This run uses the IHP SG13G2 PDK with a modified .lib file. The gates' delay, capacitance and power values were changed, so the results differ from those of the original IHP SG13G2. The other PDK files (.lef, .gds, wire RC) are unchanged.

$ cat src/rtl/tile_plotter.sv
// Tile plotter: on each accepted event it scans one tile of pixels at the cursor
// position, then advances the cursor over a ROWS x COLS board, column by column.
module tile_plotter #(
    parameter int ROWS   = 5,
    parameter int COLS   = 6,
    parameter int X0     = 28,
    parameter int Y0     = 30,
    parameter int XPITCH = 11,
    parameter int YPITCH = 8,
    parameter int TILE_W = 9,
    parameter int TILE_H = 6
) (
    input  logic       clock,
    input  logic       reset,
    input  logic       evt_valid,
    input  logic [1:0] evt_code,
    output logic       evt_ready,
    output logic [7:0] x,
    output logic [7:0] y,
    output logic [2:0] colour,
    output logic       plot,
    output logic       done,
    output logic       board_full,
    output logic [4:0] cur_row,
    output logic [4:0] cur_col
);

    typedef enum logic [1:0] {IDLE, DRAW, ADVANCE} state_t;

    state_t     state;
    state_t     state_next;
    logic [1:0] code_q;
    logic       fill_q;
    logic [3:0] dx;
    logic [3:0] dy;
    logic [3:0] dx_next;
    logic [3:0] dy_next;
    logic       start;
    logic       last_px;

    // Pixel coordinates wrap modulo 256 by truncation of the full-width sum.
    function automatic logic [7:0] pix_x(input logic [4:0] col, input logic [3:0] d);
        return 8'(X0 + int'(col) * XPITCH + int'(d));
    endfunction

    function automatic logic [7:0] pix_y(input logic [4:0] row, input logic [3:0] d);
        return 8'(Y0 + int'(row) * YPITCH + int'(d));
    endfunction

    function automatic logic on_border(input logic [3:0] px, input logic [3:0] py);
        return (px == 4'd0) || (px == 4'(TILE_W - 1)) ||
               (py == 4'd0) || (py == 4'(TILE_H - 1));
    endfunction

    always_ff @(posedge clock) begin
        if (reset) state <= IDLE;
        else       state <= state_next;
    end

    always_comb begin
        state_next = state;
        evt_ready  = 1'b0;
        start      = 1'b0;
        last_px    = (dx == 4'(TILE_W - 1)) && (dy == 4'(TILE_H - 1));
        dx_next    = dx + 4'd1;
        dy_next    = dy;
        if (dx == 4'(TILE_W - 1)) begin
            dx_next = 4'd0;
            dy_next = dy + 4'd1;
        end
        case (state)
            IDLE: begin
                evt_ready = 1'b1;
                // Code 00 and, on a full board, codes 01/10 are consumed silently.
                if (evt_valid && (evt_code == 2'b11 || (evt_code != 2'b00 && !board_full))) begin
                    start      = 1'b1;
                    state_next = DRAW;
                end
            end
            DRAW:    if (last_px) state_next = ADVANCE;
            ADVANCE: state_next = IDLE;
            default: state_next = IDLE;
        endcase
    end

    always_ff @(posedge clock) begin
        if (reset) begin
            code_q     <= 2'b00;
            fill_q     <= 1'b0;
            dx         <= 4'd0;
            dy         <= 4'd0;
            x          <= 8'd0;
            y          <= 8'd0;
            colour     <= 3'd0;
            plot       <= 1'b0;
            done       <= 1'b0;
            board_full <= 1'b0;
            cur_row    <= 5'd0;
            cur_col    <= 5'd0;
        end else begin
            plot <= 1'b0;
            done <= 1'b0;
            case (state)
                IDLE: begin
                    // The first pixel is registered at acceptance so it appears next cycle.
                    if (start) begin
                        code_q <= evt_code;
                        fill_q <= (evt_code != 2'b11);
                        colour <= (evt_code == 2'b10) ? 3'b100 : 3'b111;
                        dx     <= 4'd0;
                        dy     <= 4'd0;
                        x      <= pix_x(cur_col, 4'd0);
                        y      <= pix_y(cur_row, 4'd0);
                        plot   <= 1'b1;
                    end
                end
                DRAW: begin
                    if (last_px) begin
                        done <= 1'b1;
                    end else begin
                        dx   <= dx_next;
                        dy   <= dy_next;
                        x    <= pix_x(cur_col, dx_next);
                        y    <= pix_y(cur_row, dy_next);
                        plot <= fill_q || on_border(dx_next, dy_next);
                    end
                end
                ADVANCE: begin
                    case (code_q)
                        2'b01: begin
                            if (cur_row < 5'(ROWS - 1)) begin
                                cur_row <= cur_row + 5'd1;
                            end else if (cur_col < 5'(COLS - 1)) begin
                                cur_row <= 5'd0;
                                cur_col <= cur_col + 5'd1;
                            end else begin
                                board_full <= 1'b1;
                            end
                        end
                        2'b10:   cur_row <= 5'd0;
                        default: ;
                    endcase
                end
                default: ;
            endcase
        end
    end

endmodule

$ cat config.mk
export PLATFORM = ihp-sg13g2
export DESIGN_NAME = tile_plotter
export DESIGN_NICKNAME = d
export VERILOG_FILES = /design/src/rtl/tile_plotter.sv
export SDC_FILE = /design/constraint.sdc
export NUM_CORES = 1
export LEC_CHECK = 0
export BUFFER_PORTS_ARGS = -buffer_cell sg13g2_buf_2
export CAP_MARGIN = 0
export CORE_MARGIN = 24
export CORE_UTILIZATION = 35
export DETAILED_ROUTE_END_ITERATION = 10
export LIB_FILES = /design/modified/sg13g2_stdcell_typ_1p20V_25C.lib
export PLACE_DENSITY = 0.63
export SYNTH_ARGS = -nofsm -noshare
export SYNTH_HDL_FRONTEND = slang
export SYNTH_SLANG_ARGS = --single-unit
$ cat constraint.sdc
create_clock -name clock -period 3.75 [get_ports clock]
set_input_delay 0.1875 -clock clock [delete_from_list [all_inputs] [get_ports clock]]
set_output_delay 0.1875 -clock clock [all_outputs]
set_load 0.01 [all_outputs]
$ cat ihp-sg13g2_excerpts/config.mk
# Some lines of ihp-sg13g2/config.mk
# A value set with ?= is a default, which the design's own settings replace.
export DONT_USE_CELLS += \
sg13g2_lgcp_1 \
sg13g2_sighold \
sg13g2_slgcp_1 \
sg13g2_dfrbp_2
export CORE_MARGIN ?= 17.5
export PLACE_DENSITY ?= 0.65
export MIN_ROUTING_LAYER    ?= Metal2
export MAX_ROUTING_LAYER    ?= Metal5
$ cat ihp-sg13g2_excerpts/tech.lef
# Some lines of ihp-sg13g2/lef/sg13g2_tech.lef
LAYER Metal1
  TYPE ROUTING ;
  DIRECTION HORIZONTAL ;
  PITCH 0.42 ;
  WIDTH 0.16 ;
END Metal1
LAYER Metal2
  TYPE ROUTING ;
  DIRECTION VERTICAL ;
  PITCH 0.48 ;
  WIDTH 0.20 ;
END Metal2
LAYER Metal3
  TYPE ROUTING ;
  DIRECTION HORIZONTAL ;
  PITCH 0.42 ;
  WIDTH 0.20 ;
END Metal3
LAYER Metal4
  TYPE ROUTING ;
  DIRECTION VERTICAL ;
  PITCH 0.48 ;
  WIDTH 0.20 ;
END Metal4
LAYER Metal5
  TYPE ROUTING ;
  DIRECTION HORIZONTAL ;
  PITCH 0.42 ;
  WIDTH 0.20 ;
END Metal5
# Some lines of ihp-sg13g2/lef/sg13g2_stdcell.lef
SITE CoreSite
  CLASS CORE ;
  SIZE 0.48 BY 3.78 ;
END CoreSite
$ cat ihp-sg13g2_excerpts/setRC.tcl
# Some lines of ihp-sg13g2/setRC.tcl
# kohm/um and pF/um, for estimates until the routed wires are extracted.
set_layer_rc -layer Metal2 -resistance 2.53519E-03 -capacitance 1.69121E-04
set_layer_rc -layer Metal3 -resistance 1.54329E-03 -capacitance 1.82832E-04
set_layer_rc -layer Metal4 -resistance 6.31424E-04 -capacitance 1.66454E-04
set_layer_rc -layer Metal5 -resistance 6.84051E-04 -capacitance 8.57431E-05
set_wire_rc -signal -resistance 2.07259E-03 -capacitance 1.73072E-04
set_wire_rc -clock -resistance 2.48603E-03 -capacitance 1.44812E-04
$ cat ihp-sg13g2_excerpts/modified/cells.lib
/* modified .lib (not the original values) */
/* An excerpt, not the whole library; the values are the modified ones that the flow read. Cells:
   for some kinds of gate, the type with the most total area after synthesis. It also covers part of
   the worst setup path after layout. Some of that path's arcs have their delay table, with only the
   index points near the path's slews and loads. Of an arc's conditions, only those that set its
   delay on the path are kept. The other tables are samples, cut to their first index points. Other
   cells, attributes and tables are omitted. */
/* /design/modified/sg13g2_stdcell_typ_1p20V_25C.lib (modified) */
library (sg13g2_stdcell_typ_1p20V_25C) {
  delay_model : table_lookup;
  capacitive_load_unit (1,pf);
  leakage_power_unit : "1pW";
  time_unit : "1ns";
  voltage_unit : "1V";
  nom_voltage : 1.2;
  power_lut_template (POWER_7x7ds1) {
    variable_1 : input_transition_time;
    variable_2 : total_output_net_capacitance;
  }
  lu_table_template (TIMING_DELAY_7x7ds1) {
    variable_1 : input_net_transition;
    variable_2 : total_output_net_capacitance;
  }
  power_lut_template (passive_POWER_7x1ds1) {
    variable_1 : input_transition_time;
  }
  cell (sg13g2_a21oi_1) {
    area : 9.072;
    cell_leakage_power : 177.439;
    pin (Y) {
      direction : "output";
      function : "!((A1*A2)+B1)";
      internal_power () {
        related_pin : "B1";
        rise_power (POWER_7x7ds1) {
          index_1 ("0.0186, 0.0966, 0.174");
          index_2 ("0.001, 0.0234");
          values ( \
            "0.00363789, 0.00436372", \
            "0.00354146, 0.00396002", \
            "0.00379127, 0.00383584" \
          );
        }
      }
    }
    pin (A1) {
      direction : "input";
      capacitance : 0.00271253;
    }
    pin (A2) {
      direction : "input";
      capacitance : 0.00274454;
    }
    pin (B1) {
      direction : "input";
      capacitance : 0.00259046;
    }
  }
  cell (sg13g2_a221oi_1) {
    area : 14.5152;
    pin (Y) {
      direction : "output";
      function : "!((A1*A2)+(B1*B2)+C1)";
      timing () {
        related_pin : "A1";
        timing_sense : negative_unate;
        timing_type : combinational;
        when : "(A2 * B1 * !B2 * !C1)";
        cell_rise (TIMING_DELAY_7x7ds1) {
          index_1 ("0.0186, 0.0966");
          index_2 ("0.001, 0.0234, 0.039");
          values ( \
            "0.0715493, 0.205925, 0.298097", \
            "0.0905418, 0.226326, 0.318728" \
          );
        }
      }
    }
    pin (A1) {
      direction : "input";
      capacitance : 0.0026699;
    }
    pin (A2) {
      direction : "input";
      capacitance : 0.00270222;
    }
    pin (B1) {
      direction : "input";
      capacitance : 0.00263208;
    }
    pin (B2) {
      direction : "input";
      capacitance : 0.00271853;
    }
    pin (C1) {
      direction : "input";
      capacitance : 0.00257031;
    }
  }
  cell (sg13g2_and4_1) {
    area : 14.5152;
    cell_leakage_power : 161.024;
    pin (X) {
      direction : "output";
      function : "(A*B*C*D)";
      timing () {
        related_pin : "A";
        timing_sense : positive_unate;
        timing_type : combinational;
        cell_rise (TIMING_DELAY_7x7ds1) {
          index_1 ("0.0186, 0.0966");
          index_2 ("0.001, 0.0234, 0.039");
          values ( \
            "0.0955777, 0.165186, 0.203463", \
            "0.120842, 0.191027, 0.229236" \
          );
        }
      }
    }
    pin (A) {
      direction : "input";
      capacitance : 0.00222758;
    }
    pin (B) {
      direction : "input";
      capacitance : 0.00234604;
    }
    pin (C) {
      direction : "input";
      capacitance : 0.00234172;
    }
    pin (D) {
      direction : "input";
      capacitance : 0.0023492;
    }
  }
  cell (sg13g2_buf_1) {
    area : 7.2576;
    pin (X) {
      direction : "output";
      function : "A";
      timing () {
        related_pin : "A";
        timing_sense : positive_unate;
        timing_type : combinational;
        cell_rise (TIMING_DELAY_7x7ds1) {
          index_1 ("0.0966, 0.174");
          index_2 ("0.0234, 0.039");
          values ( \
            "0.158182, 0.204448", \
            "0.181026, 0.227204" \
          );
        }
      }
    }
    pin (A) {
      direction : "input";
      capacitance : 0.00172018;
    }
  }
  cell (sg13g2_buf_8) {
    area : 23.5872;
    cell_leakage_power : 734.251;
    pin (X) {
      direction : "output";
      function : "A";
    }
    pin (A) {
      direction : "input";
      capacitance : 0.00650999;
    }
  }
  cell (sg13g2_dfrbpq_1) {
    area : 48.9888;
    cell_leakage_power : 918.929;
    pin (Q) {
      direction : "output";
      function : "IQ";
      timing () {
        related_pin : "CLK";
        timing_sense : non_unate;
        timing_type : rising_edge;
        cell_rise (TIMING_DELAY_7x7ds1) {
          index_1 ("0.0186, 0.0966");
          index_2 ("0.0234, 0.039");
          values ( \
            "0.250358, 0.299305", \
            "0.293463, 0.342541" \
          );
        }
      }
    }
    pin (CLK) {
      direction : "input";
      capacitance : 0.00240962;
      internal_power () {
        rise_power (passive_POWER_7x1ds1) {
          index_1 ("0.0186, 0.0966");
          values ( \
            "0.0164597, 0.0158841" \
          );
        }
      }
    }
    pin (D) {
      direction : "input";
      capacitance : 0.00123507;
    }
    pin (RESET_B) {
      direction : "input";
      capacitance : 0.00442539;
    }
    ff (IQ,IQN) {
      clear : "RESET_B'";
      clocked_on : "CLK";
      next_state : "D";
    }
  }
  cell (sg13g2_inv_1) {
    area : 5.4432;
    cell_leakage_power : 71.8236;
    pin (Y) {
      direction : "output";
      function : "!(A)";
    }
    pin (A) {
      direction : "input";
      capacitance : 0.00226529;
    }
  }
  cell (sg13g2_inv_2) {
    area : 7.2576;
    pin (Y) {
      direction : "output";
      function : "!(A)";
      timing () {
        related_pin : "A";
        timing_sense : negative_unate;
        timing_type : combinational;
        cell_fall (TIMING_DELAY_7x7ds1) {
          index_1 ("0.0186, 0.0966, 0.174, 0.3294");
          index_2 ("0.001, 0.0468, 0.078");
          values ( \
            "0.0178219, 0.0738169, 0.109341", \
            "0.0352446, 0.120766, 0.159691", \
            "0.0442511, 0.155726, 0.20148", \
            "0.0555508, 0.207932, 0.266783" \
          );
        }
      }
    }
    pin (A) {
      direction : "input";
      capacitance : 0.00448316;
    }
  }
  cell (sg13g2_mux2_1) {
    area : 18.144;
    cell_leakage_power : 379.362;
    pin (X) {
      direction : "output";
      function : "(!S*A0)+(S*A1)";
      timing () {
        related_pin : "S";
        timing_sense : positive_unate;
        timing_type : combinational;
        when : "(!A0 * A1)";
        cell_fall (TIMING_DELAY_7x7ds1) {
          index_1 ("0.0966, 0.174");
          index_2 ("0.001, 0.0234, 0.039");
          values ( \
            "0.115138, 0.170001, 0.200257", \
            "0.133371, 0.18935, 0.219779" \
          );
        }
      }
    }
    pin (A0) {
      direction : "input";
      capacitance : 0.00230786;
    }
    pin (A1) {
      direction : "input";
      capacitance : 0.00239423;
    }
    pin (S) {
      direction : "input";
      capacitance : 0.00419176;
    }
  }
  cell (sg13g2_nand2_1) {
    area : 7.2576;
    cell_leakage_power : 169.803;
    pin (Y) {
      direction : "output";
      function : "!(A*B)";
    }
    pin (A) {
      direction : "input";
      capacitance : 0.00265506;
    }
    pin (B) {
      direction : "input";
      capacitance : 0.00273987;
    }
  }
  cell (sg13g2_nand3_1) {
    area : 9.072;
    pin (Y) {
      direction : "output";
      function : "!(A*B*C)";
      timing () {
        related_pin : "B";
        timing_sense : negative_unate;
        timing_type : combinational;
        cell_fall (TIMING_DELAY_7x7ds1) {
          index_1 ("0.0966, 0.174, 0.3294");
          index_2 ("0.001, 0.0234");
          values ( \
            "0.0816799, 0.229757", \
            "0.09933, 0.262249", \
            "0.123128, 0.317783" \
          );
        }
      }
    }
    pin (A) {
      direction : "input";
      capacitance : 0.00264939;
    }
    pin (B) {
      direction : "input";
      capacitance : 0.00276873;
    }
    pin (C) {
      direction : "input";
      capacitance : 0.00274084;
    }
  }
  cell (sg13g2_nor2_1) {
    area : 7.2576;
    cell_leakage_power : 88.7281;
    pin (Y) {
      direction : "output";
      function : "!(A+B)";
      timing () {
        related_pin : "B";
        timing_sense : negative_unate;
        timing_type : combinational;
        cell_fall (TIMING_DELAY_7x7ds1) {
          index_1 ("0.0186, 0.0966, 0.174");
          index_2 ("0.001, 0.0234");
          values ( \
            "0.0225969, 0.0759528", \
            "0.0444924, 0.123374", \
            "0.0561799, 0.158782" \
          );
        }
      }
      internal_power () {
        related_pin : "B";
        rise_power (POWER_7x7ds1) {
          index_1 ("0.0186, 0.0966");
          index_2 ("0.001, 0.0234, 0.039");
          values ( \
            "0.00203968, 0.00242118, 0.00242347", \
            "0.00196351, 0.00218989, 0.00222233" \
          );
        }
      }
    }
    pin (A) {
      direction : "input";
      capacitance : 0.00246295;
    }
    pin (B) {
      direction : "input";
      capacitance : 0.00236444;
    }
  }
  cell (sg13g2_o21ai_1) {
    area : 9.072;
    cell_leakage_power : 224.153;
    pin (Y) {
      direction : "output";
      function : "!((A1+A2)*B1)";
      timing () {
        related_pin : "A2";
        timing_sense : negative_unate;
        timing_type : combinational;
        cell_fall (TIMING_DELAY_7x7ds1) {
          index_1 ("0.174, 0.3294");
          index_2 ("0.001, 0.0234, 0.039, 0.0648");
          values ( \
            "0.0587116, 0.154169, 0.207285, 0.291357", \
            "0.0704354, 0.190483, 0.249995, 0.339788" \
          );
        }
      }
    }
    pin (A1) {
      direction : "input";
      capacitance : 0.00262981;
    }
    pin (A2) {
      direction : "input";
      capacitance : 0.00260567;
    }
    pin (B1) {
      direction : "input";
      capacitance : 0.00250351;
    }
  }
  cell (sg13g2_or2_1) {
    area : 9.072;
    cell_leakage_power : 184.981;
    pin (X) {
      direction : "output";
      function : "(A+B)";
      timing () {
        related_pin : "A";
        timing_sense : positive_unate;
        timing_type : combinational;
        cell_rise (TIMING_DELAY_7x7ds1) {
          index_1 ("0.0186, 0.0966, 0.174");
          index_2 ("0.001, 0.0234, 0.039");
          values ( \
            "0.042275, 0.0917557, 0.124331", \
            "0.0701478, 0.120021, 0.152636", \
            "0.0881227, 0.138648, 0.171232" \
          );
        }
      }
    }
    pin (A) {
      direction : "input";
      capacitance : 0.00251812;
    }
    pin (B) {
      direction : "input";
      capacitance : 0.00234306;
    }
  }
  cell (sg13g2_tiehi) {
    area : 7.2576;
    cell_leakage_power : 112.068;
    pin (L_HI) {
      direction : "output";
      function : "1";
    }
  }
  cell (sg13g2_xnor2_1) {
    area : 14.5152;
    cell_leakage_power : 309.68;
    pin (Y) {
      direction : "output";
      function : "!(A^B)";
      timing () {
        related_pin : "A";
        timing_sense : non_unate;
        timing_type : combinational;
        cell_rise (TIMING_DELAY_7x7ds1) {
          index_1 ("0.0186, 0.0966, 0.174");
          index_2 ("0.001, 0.0234");
          values ( \
            "0.0484125, 0.165909", \
            "0.0729246, 0.194539", \
            "0.088152, 0.219267" \
          );
        }
      }
    }
    pin (A) {
      direction : "input";
      capacitance : 0.00505961;
    }
    pin (B) {
      direction : "input";
      capacitance : 0.00457948;
    }
  }
}
(results with the modified .lib)
==> Yosys cells after proc, flatten, opt, wreduce, memory -nomap -nowiden <==
Index checks and enable logic that the tools add are counted.
{ "word_totals": {"register_bits": 45, "latch_bits": 0, "mem_bits_rw": 0, "romBits": 0, "wordCells": 92, "mem_count": 0} }
{ "op_classes": {"addsub": 8, "n_mul": 1, "div": 0, "order_cmp": 2, "n_eq_ne": 16, "shifts": 0, "mux": 27, "n_bitwise": 3, "n_reduce_logical": 22} }
{ "ops": {"columns": ["cell", "count"], "rows": [
  ["8-bit two-way mux", 4],
  ["8-bit case mux with 2 select lines", 2],
  ["4-bit two-way mux", 5],
  ["5-bit by 8-bit adder with 8-bit output, first input constant", 2],
  ["8-bit by 4-bit adder with 8-bit output", 2],
  ["4-bit case mux with 2 select lines", 2],
  ["5-bit by 1-bit adder with 5-bit output, second input constant", 2],
  ["5-bit by 3-bit < comparator with 1-bit output, second input constant", 2],
  ["5-bit two-way mux", 2],
  ["2-bit inequality test, second input constant", 5],
  ["5-bit case mux with 2 select lines", 1],
  ["4-bit by 1-bit adder with 4-bit output, second input constant", 2],
  ["2-bit equality test, second input constant", 4],
  ["4-bit by 3-bit equality test with 1-bit output, second input constant", 2],
  ["4-bit equality test, second input constant", 2],
  ["4-bit zero test", 2],
  ["5-bit by 4-bit multiplier with 8-bit output, second input constant", 1],
  ["4-bit AND reduction", 2],
  ["1-bit two-way mux", 6],
  ["2-bit two-way mux", 3],
  ["3-bit AND reduction", 2],
  ["2-bit nonzero test", 3],
  ["1-bit logical OR", 5],
  ["2-bit by 1-bit equality test with 1-bit output, second input constant", 2],
  ["9 further kinds", 14]
]} }

==> Longest topological paths before layout <==
{ "depth": {"ltp_word": 9, "depth_mapped": 11} }

==> Worst setup path after synthesis <==
OpenSTA, ideal clock, no wires.
{ "synth_path": {"path_type": "register -> register", "start": "register cur_col[1]", "end": "register x[5]", "setup_ns": 0.139, "arrival_time_ns": 1.225, "t_required_ns": 3.611, "slack_ns": 2.386, "path_stages_with_launch": 10, "path_buffers": 1, "cell_sequence": "dfrbpq_1 > buf_8 > inv_1 > a221oi_1 > nand3_1 > a221oi_1 > nor3_1 > nor4_1 > nand4_1 > o21ai_1"} }
{ "synth_between": {"elab_chain_len": 5, "elab_cells_between_ends": 6, "cone_classes": "add/sub (2); mul (1); mux (3)"} }
{ "synth_lines": {"columns": ["item", "line_no", "rtl"], "rows": [
  ["start, declared", "25", "output logic [4:0] cur_col"],
  ["start signal, assigned", "135", "cur_col <= cur_col + 5'd1;"],
  ["5-bit by 4-bit multiplier with 8-bit output (*)", "43", "return 8'(X0 + int'(col) * XPITCH + int'(d));"],
  ["5-bit by 8-bit adder with 8-bit output (*)", "43", null],
  ["8-bit by 4-bit adder with 8-bit output", "43", null],
  ["8-bit two-way mux", "118", "if (last_px) begin"],
  ["8-bit case mux with 2 select lines (*)", "103", "case (state)"],
  ["end signal, assigned", "112", "x <= pix_x(cur_col, 4'd0);"],
  ["end signal, assigned", "123", "x <= pix_x(cur_col, dx_next);"],
  ["end, declared", "18", "output logic [7:0] x,"]
]} }
Every way passes the cells marked *; elsewhere a longest branch is shown, timed or not. The select of a mux whose other input is x is not followed.
A chain may end at the register's enable or synchronous reset.

==> Final worst setup path <==
{ "layout_path": {"start": "register cur_col[0]", "end": "register x[7]"} }
The elaborated chain is that of the path after synthesis.

==> The excerpt's cells in the synthesized netlist <==
{ "synth_cell_usage": {"columns": ["cell", "count", "area_um2"], "rows": [
  ["dfrbpq_1", 41, 2008.5],
  ["nor2_1", 46, 333.8],
  ["a21oi_1", 34, 308.4],
  ["o21ai_1", 28, 254.0],
  ["xnor2_1", 14, 203.2],
  ["nand2_1", 25, 181.4],
  ["a221oi_1", 10, 145.2],
  ["buf_8", 5, 117.9],
  ["buf_1", 16, 116.1],
  ["and4_1", 5, 72.6],
  ["nand3_1", 8, 72.6],
  ["inv_1", 12, 65.3],
  ["mux2_1", 3, 54.4],
  ["or2_1", 4, 36.3],
  ["inv_2", 3, 21.8],
  ["tiehi", 1, 7.3],
  ["types not in the excerpt (19)", 95, 1015.9],
  ["all cells", 350, 5014.9]
]} }

==> Slew, load and delay along the final worst setup path <==
With extracted wires. A load is pins plus wire; the timer also models wire resistance, so a delay can differ from the table's value at that load.
{ "layout_launch": {"path_type": "register -> register", "launch_clk_at_ns": 0.2373} }
{ "layout_arcs": {"columns": ["cell", "pins", "edges", "wire_delay_in_ns", "input_slew_ns", "fanout", "load_cap_pF", "arc_delay_ns", "t_out_ns"], "rows": [
  ["dfrbpq_1", "CLK to Q", "rise to rise", 0.0000, 0.0490, 6, 0.0245, 0.2704, 0.5077],
  ["buf_1", "A to X", "rise to rise", 0.0001, 0.1190, 8, 0.0312, 0.1878, 0.6956],
  ["inv_2", "A to Y", "rise to fall", 0.0004, 0.1413, 6, 0.0241, 0.0909, 0.7869],
  ["a221oi_1", "A1 to Y", "fall to rise", 0.0003, 0.0682, 4, 0.0196, 0.1959, 0.9831],
  ["nand3_1", "B to Y", "rise to fall", 0.0003, 0.2013, 2, 0.0072, 0.1503, 1.1337],
  ["a221oi_1", "B2 to Y", "fall to rise", 0.0001, 0.1035, 7, 0.0244, 0.2338, 1.3676],
  ["o21ai_1", "A2 to Y", "rise to fall", 0.0003, 0.2399, 8, 0.0310, 0.1964, 1.5642],
  ["mux2_1", "S to X", "fall to fall", 0.0004, 0.1594, 1, 0.0032, 0.1355, 1.7002],
  ["a221oi_1", "B1 to Y", "fall to rise", 0.0000, 0.0302, 1, 0.0034, 0.0814, 1.7815],
  ["nor2_1", "B to Y", "rise to fall", 0.0000, 0.0757, 1, 0.0018, 0.0412, 1.8228]
]} }
{ "layout_capture": {"arrival_time_ns": 1.8228, "t_required_ns": 3.8617, "slack_ns": 2.0389} }

(results with the modified .lib)
==> results.cfg <==
[power_and_ir_drop]
switchingPower_uw = 151.7
power.clock.fraction_pct = 17.0
worst_voltage_drop_across_the_vdd_grid_uv = 1790
power_per_cell_area_nw_per_um2 = 214.5
internal-power_mw = 1.059
sw_frac_of_total_pct = 12.53
p_comb_share_pct = 6.7
fin_total_pwr_mw = 1.211
seqPwrFrac_pct = 76.2
leakage_nw = 1007

[critical_path]
cp-start-kind = flop
r2r.worst_path.cells = 9
critical_path.max_fanout = 8
critical_path_required_ns = 3.86
worst_ep_arrival_time_ns = 1.82
timing.setup.critical_path_class = reg -> reg
cp-end-kind = flop

[global_routing]
antenna_found_initial = 0
global_router_s_overall_resource_usage_pct = 5.105
grt_pass1_vias = 2612
globalRoute.totalOverflow = 0
pin_count_of_the_biggest_net_entering_global_routing = 9
grt_first_pass_wirelength_um = 16600

[finish]
antenna_cells = 0
final.fill_count = 923
stdcell_count = 439
nNetsFinal = 439
area_of_all_placed_cells_without_fillers_um2 = 5646
synthToLayoutAreaGrowth_pct = 12.59
drive_gt1_share_pct = 11.62
final_core_utilization_pct = 40.32

[timing]
worst-slew-pin-transition_ns = 0.3392
slew_headroom_pct = 86.47
setup_violations = 0
final_min_period_over_clock_period_pct = 45.63
fanout_violations = 0
max_clock_freq_mhz = 584.4
setup_slack_ns = 2.039
finalCriticalPeriod_ns = 1.711
rsz0062_at_grt = false
hold_viol_final = 0
finalSetupTns_ns = 0
timing.clock.skew_ns = 0.006444
report.final.slew_viol_count = 0
fin_hold_ws_ns = 0.1219

[clock_tree]
clock-sinks = 41
cts_post_setup_buffers_inserted = 0
clk_root_buffer_cell = sg13g2_buf_4
worst_setup_hold_path_clk_slew_ns = 0.05
clock_latency_of_the_later_clocked_register_in_the_worst_skew_pair_ns = 0.24
cts.htree.levels = 3
cts-resized-gates = 0
cts_max_path_buffers = 2
number_of_hold_repair_buffers_added_at_the_cts_stage = 0
cts_inserted_buffers = 9
tritoncts_clock_tree = built

[detailed_routing]
remaining_drc_errors = 0
route.vias.total = 2611
postRouteAntennaNets = 0
post_drt_wl_per_cell_um = 23.28
post_drt_via_cell_ratio = 5.948
wl_um = 10220
drt-initial-drc-count = 210
detail_route.first_pass.iterations = 4

[place]
gp_congestion = 0.4978
io_buffers = 35
dp_hpwl_um = 8003
dp.cells = 423
post-place-ws_ns = 2.097
postPlaceCellArea_um2 = 5478

[logic_synthesis]
yosys_warnings = 1
number_of_distinct_library_cells_after_synthesis = 35
synthesis.instances = 350
synth_sequential_area_ratio_pct = 40.05
synthesis.area_um2 = 5015
synth-main-ff-cell = sg13g2_dfrbpq_1
avgSynthCellArea_um2 = 14.33
yosys_register_bits = 41

[floorplan]
die_y_um = 167.7
design.portCount = 38
placeableCoreArea_um2 = 14010
floorplan.die.width_um = 167.7
placementRows = 31
tapCellCount = 0
start_util_pct = 35.81
fp.dieArea_um2 = 28120

[worst_hold_path]
worst_hold_path_type = in -> reg
holdPathStages = 2

[run]
maxCapViolCount = 0

[outcome]
run_status = finished clean
-- Yosys cell counts, types with 6 or more instances --
cell	number	area (µm²)
sg13g2_nor2_1	46	333.8
sg13g2_dfrbpq_1	41	2009
sg13g2_o21ai_1	28	254.0
sg13g2_a221oi_1	10	145.2
sg13g2_nor4_1	8	87.09
sg13g2_nor3_1	21	190.5
sg13g2_xnor2_1	14	203.2
sg13g2_a21oi_1	34	308.4
sg13g2_and2_1	6	54.43
sg13g2_nand3_1	8	72.58
sg13g2_buf_1	16	116.1
sg13g2_buf_4	6	87.09
sg13g2_inv_1	12	65.32
sg13g2_a21o_1	6	76.20
sg13g2_nand2b_1	14	127.0
sg13g2_nand2_1	25	181.4
-- cell usage in the layout, fill, tap and decap left out, types with 5 or more instances in the layout --
cell | Yosys | layout
sg13g2_nor4_1 | 8 | 8
sg13g2_and4_1 | 5 | 5
sg13g2_o21ai_1 | 28 | 28
sg13g2_nand3_1 | 8 | 8
sg13g2_a21o_1 | 6 | 6
sg13g2_nor2_1 | 46 | 46
sg13g2_buf_1 | 16 | 27
sg13g2_and2_1 | 6 | 6
sg13g2_tiehi | 1 | 41
sg13g2_nor3_1 | 21 | 21
sg13g2_a221oi_1 | 10 | 10
sg13g2_nand2_1 | 25 | 25
sg13g2_inv_1 | 12 | 19
sg13g2_buf_2 | 3 | 35
sg13g2_a21oi_1 | 34 | 34
sg13g2_nand2b_1 | 14 | 14
sg13g2_buf_4 | 6 | 9
sg13g2_dfrbpq_1 | 41 | 41
sg13g2_xnor2_1 | 14 | 14
-- area by class of cell --
cell class	instances	area, µm²	share of cell area, %
Multi-Input combinational cell	262	2556	45.28
Sequential cell	41	2009	35.57
Timing Repair Buffer	62	513.5	9.094
Tie cell	43	312.1	5.527
Clock buffer	9	130.6	2.314
Inverter	15	87.09	1.542
Clock inverter	7	38.10	0.6748
-- registers in the layout, summed over array words and instances, names as in the netlist, 2 cells and up --
signal,flops
y,8
x,8
cur_row,3
dx,4
dy,3
code_q,2
state,2
colour,2
cur_col,5
-- worst paths after layout --
kind / from / endpoint / slack [ns]
hold reg to reg: y[7]$_SDFFE_PP0P_ / y[7]$_SDFFE_PP0P_ / 0.29
setup / recovery: cur_col[0]$_SDFFE_PP0P_ / x[7]$_SDFFE_PP0P_ / 2.04
hold / removal: reset / cur_row[0]$_SDFFE_PP0P_ / 0.12
setup reg to reg: cur_col[0]$_SDFFE_PP0P_ / x[7]$_SDFFE_PP0P_ / 2.04
-- metal layers --
| metal | vias up | global-route usage, % | routed length, µm |
|---|---|---|---|
| Metal5 | - | 0 | 0 |
| Metal4 | 0 | 0.07926 | 288 |
| Metal3 | 65 | 8.061 | 4665 |
| Metal2 | 1177 | 12.81 | 5267 |
| Metal1 | 1369 | - | - |
-- worst max-delay path, stage by stage (launching register included) --
cell and delay [ns]:
sg13g2_dfrbpq_1 0.27, sg13g2_buf_1 0.19, sg13g2_inv_2 0.09, sg13g2_a221oi_1 0.20, sg13g2_nand3_1 0.15, sg13g2_a221oi_1 0.23
sg13g2_o21ai_1 0.20, sg13g2_mux2_1 0.14, sg13g2_a221oi_1 0.08, sg13g2_nor2_1 0.04
-- power groups by stage --
| stage | registers [mW] | clock network [mW] | logic (mW) |
|---|---|---|---|
| CTS | 0.923 | 0.213 | 0.0828 |
| global placement | 0.935 | 0 | 0.0813 |
| finish | 0.923 | 0.206 | 0.0817 |
| global route | 0.924 | 0.233 | 0.0936 |
| detailed placement | 0.935 | 0 | 0.0826 |
| floorplan | 0.937 | 0 | 0.0512 |
-- kinds of logic (layout without fill, tap and decap cells) --
| logic type | Yosys count | count (layout) | share of synthesized area (%) |
|---|---|---|---|
| other cells | 2 | 43 | 0.2894 |
| flops | 41 | 41 | 40.05 |
| compound gates | 82 | 82 | 16.50 |
| xor+xnor | 18 | 18 | 5.210 |
| mux | 3 | 3 | 1.085 |
| simple gates | 159 | 159 | 28.18 |
| buf+inv | 45 | 93 | 8.683 |
(Power assumes the default switching activity.)
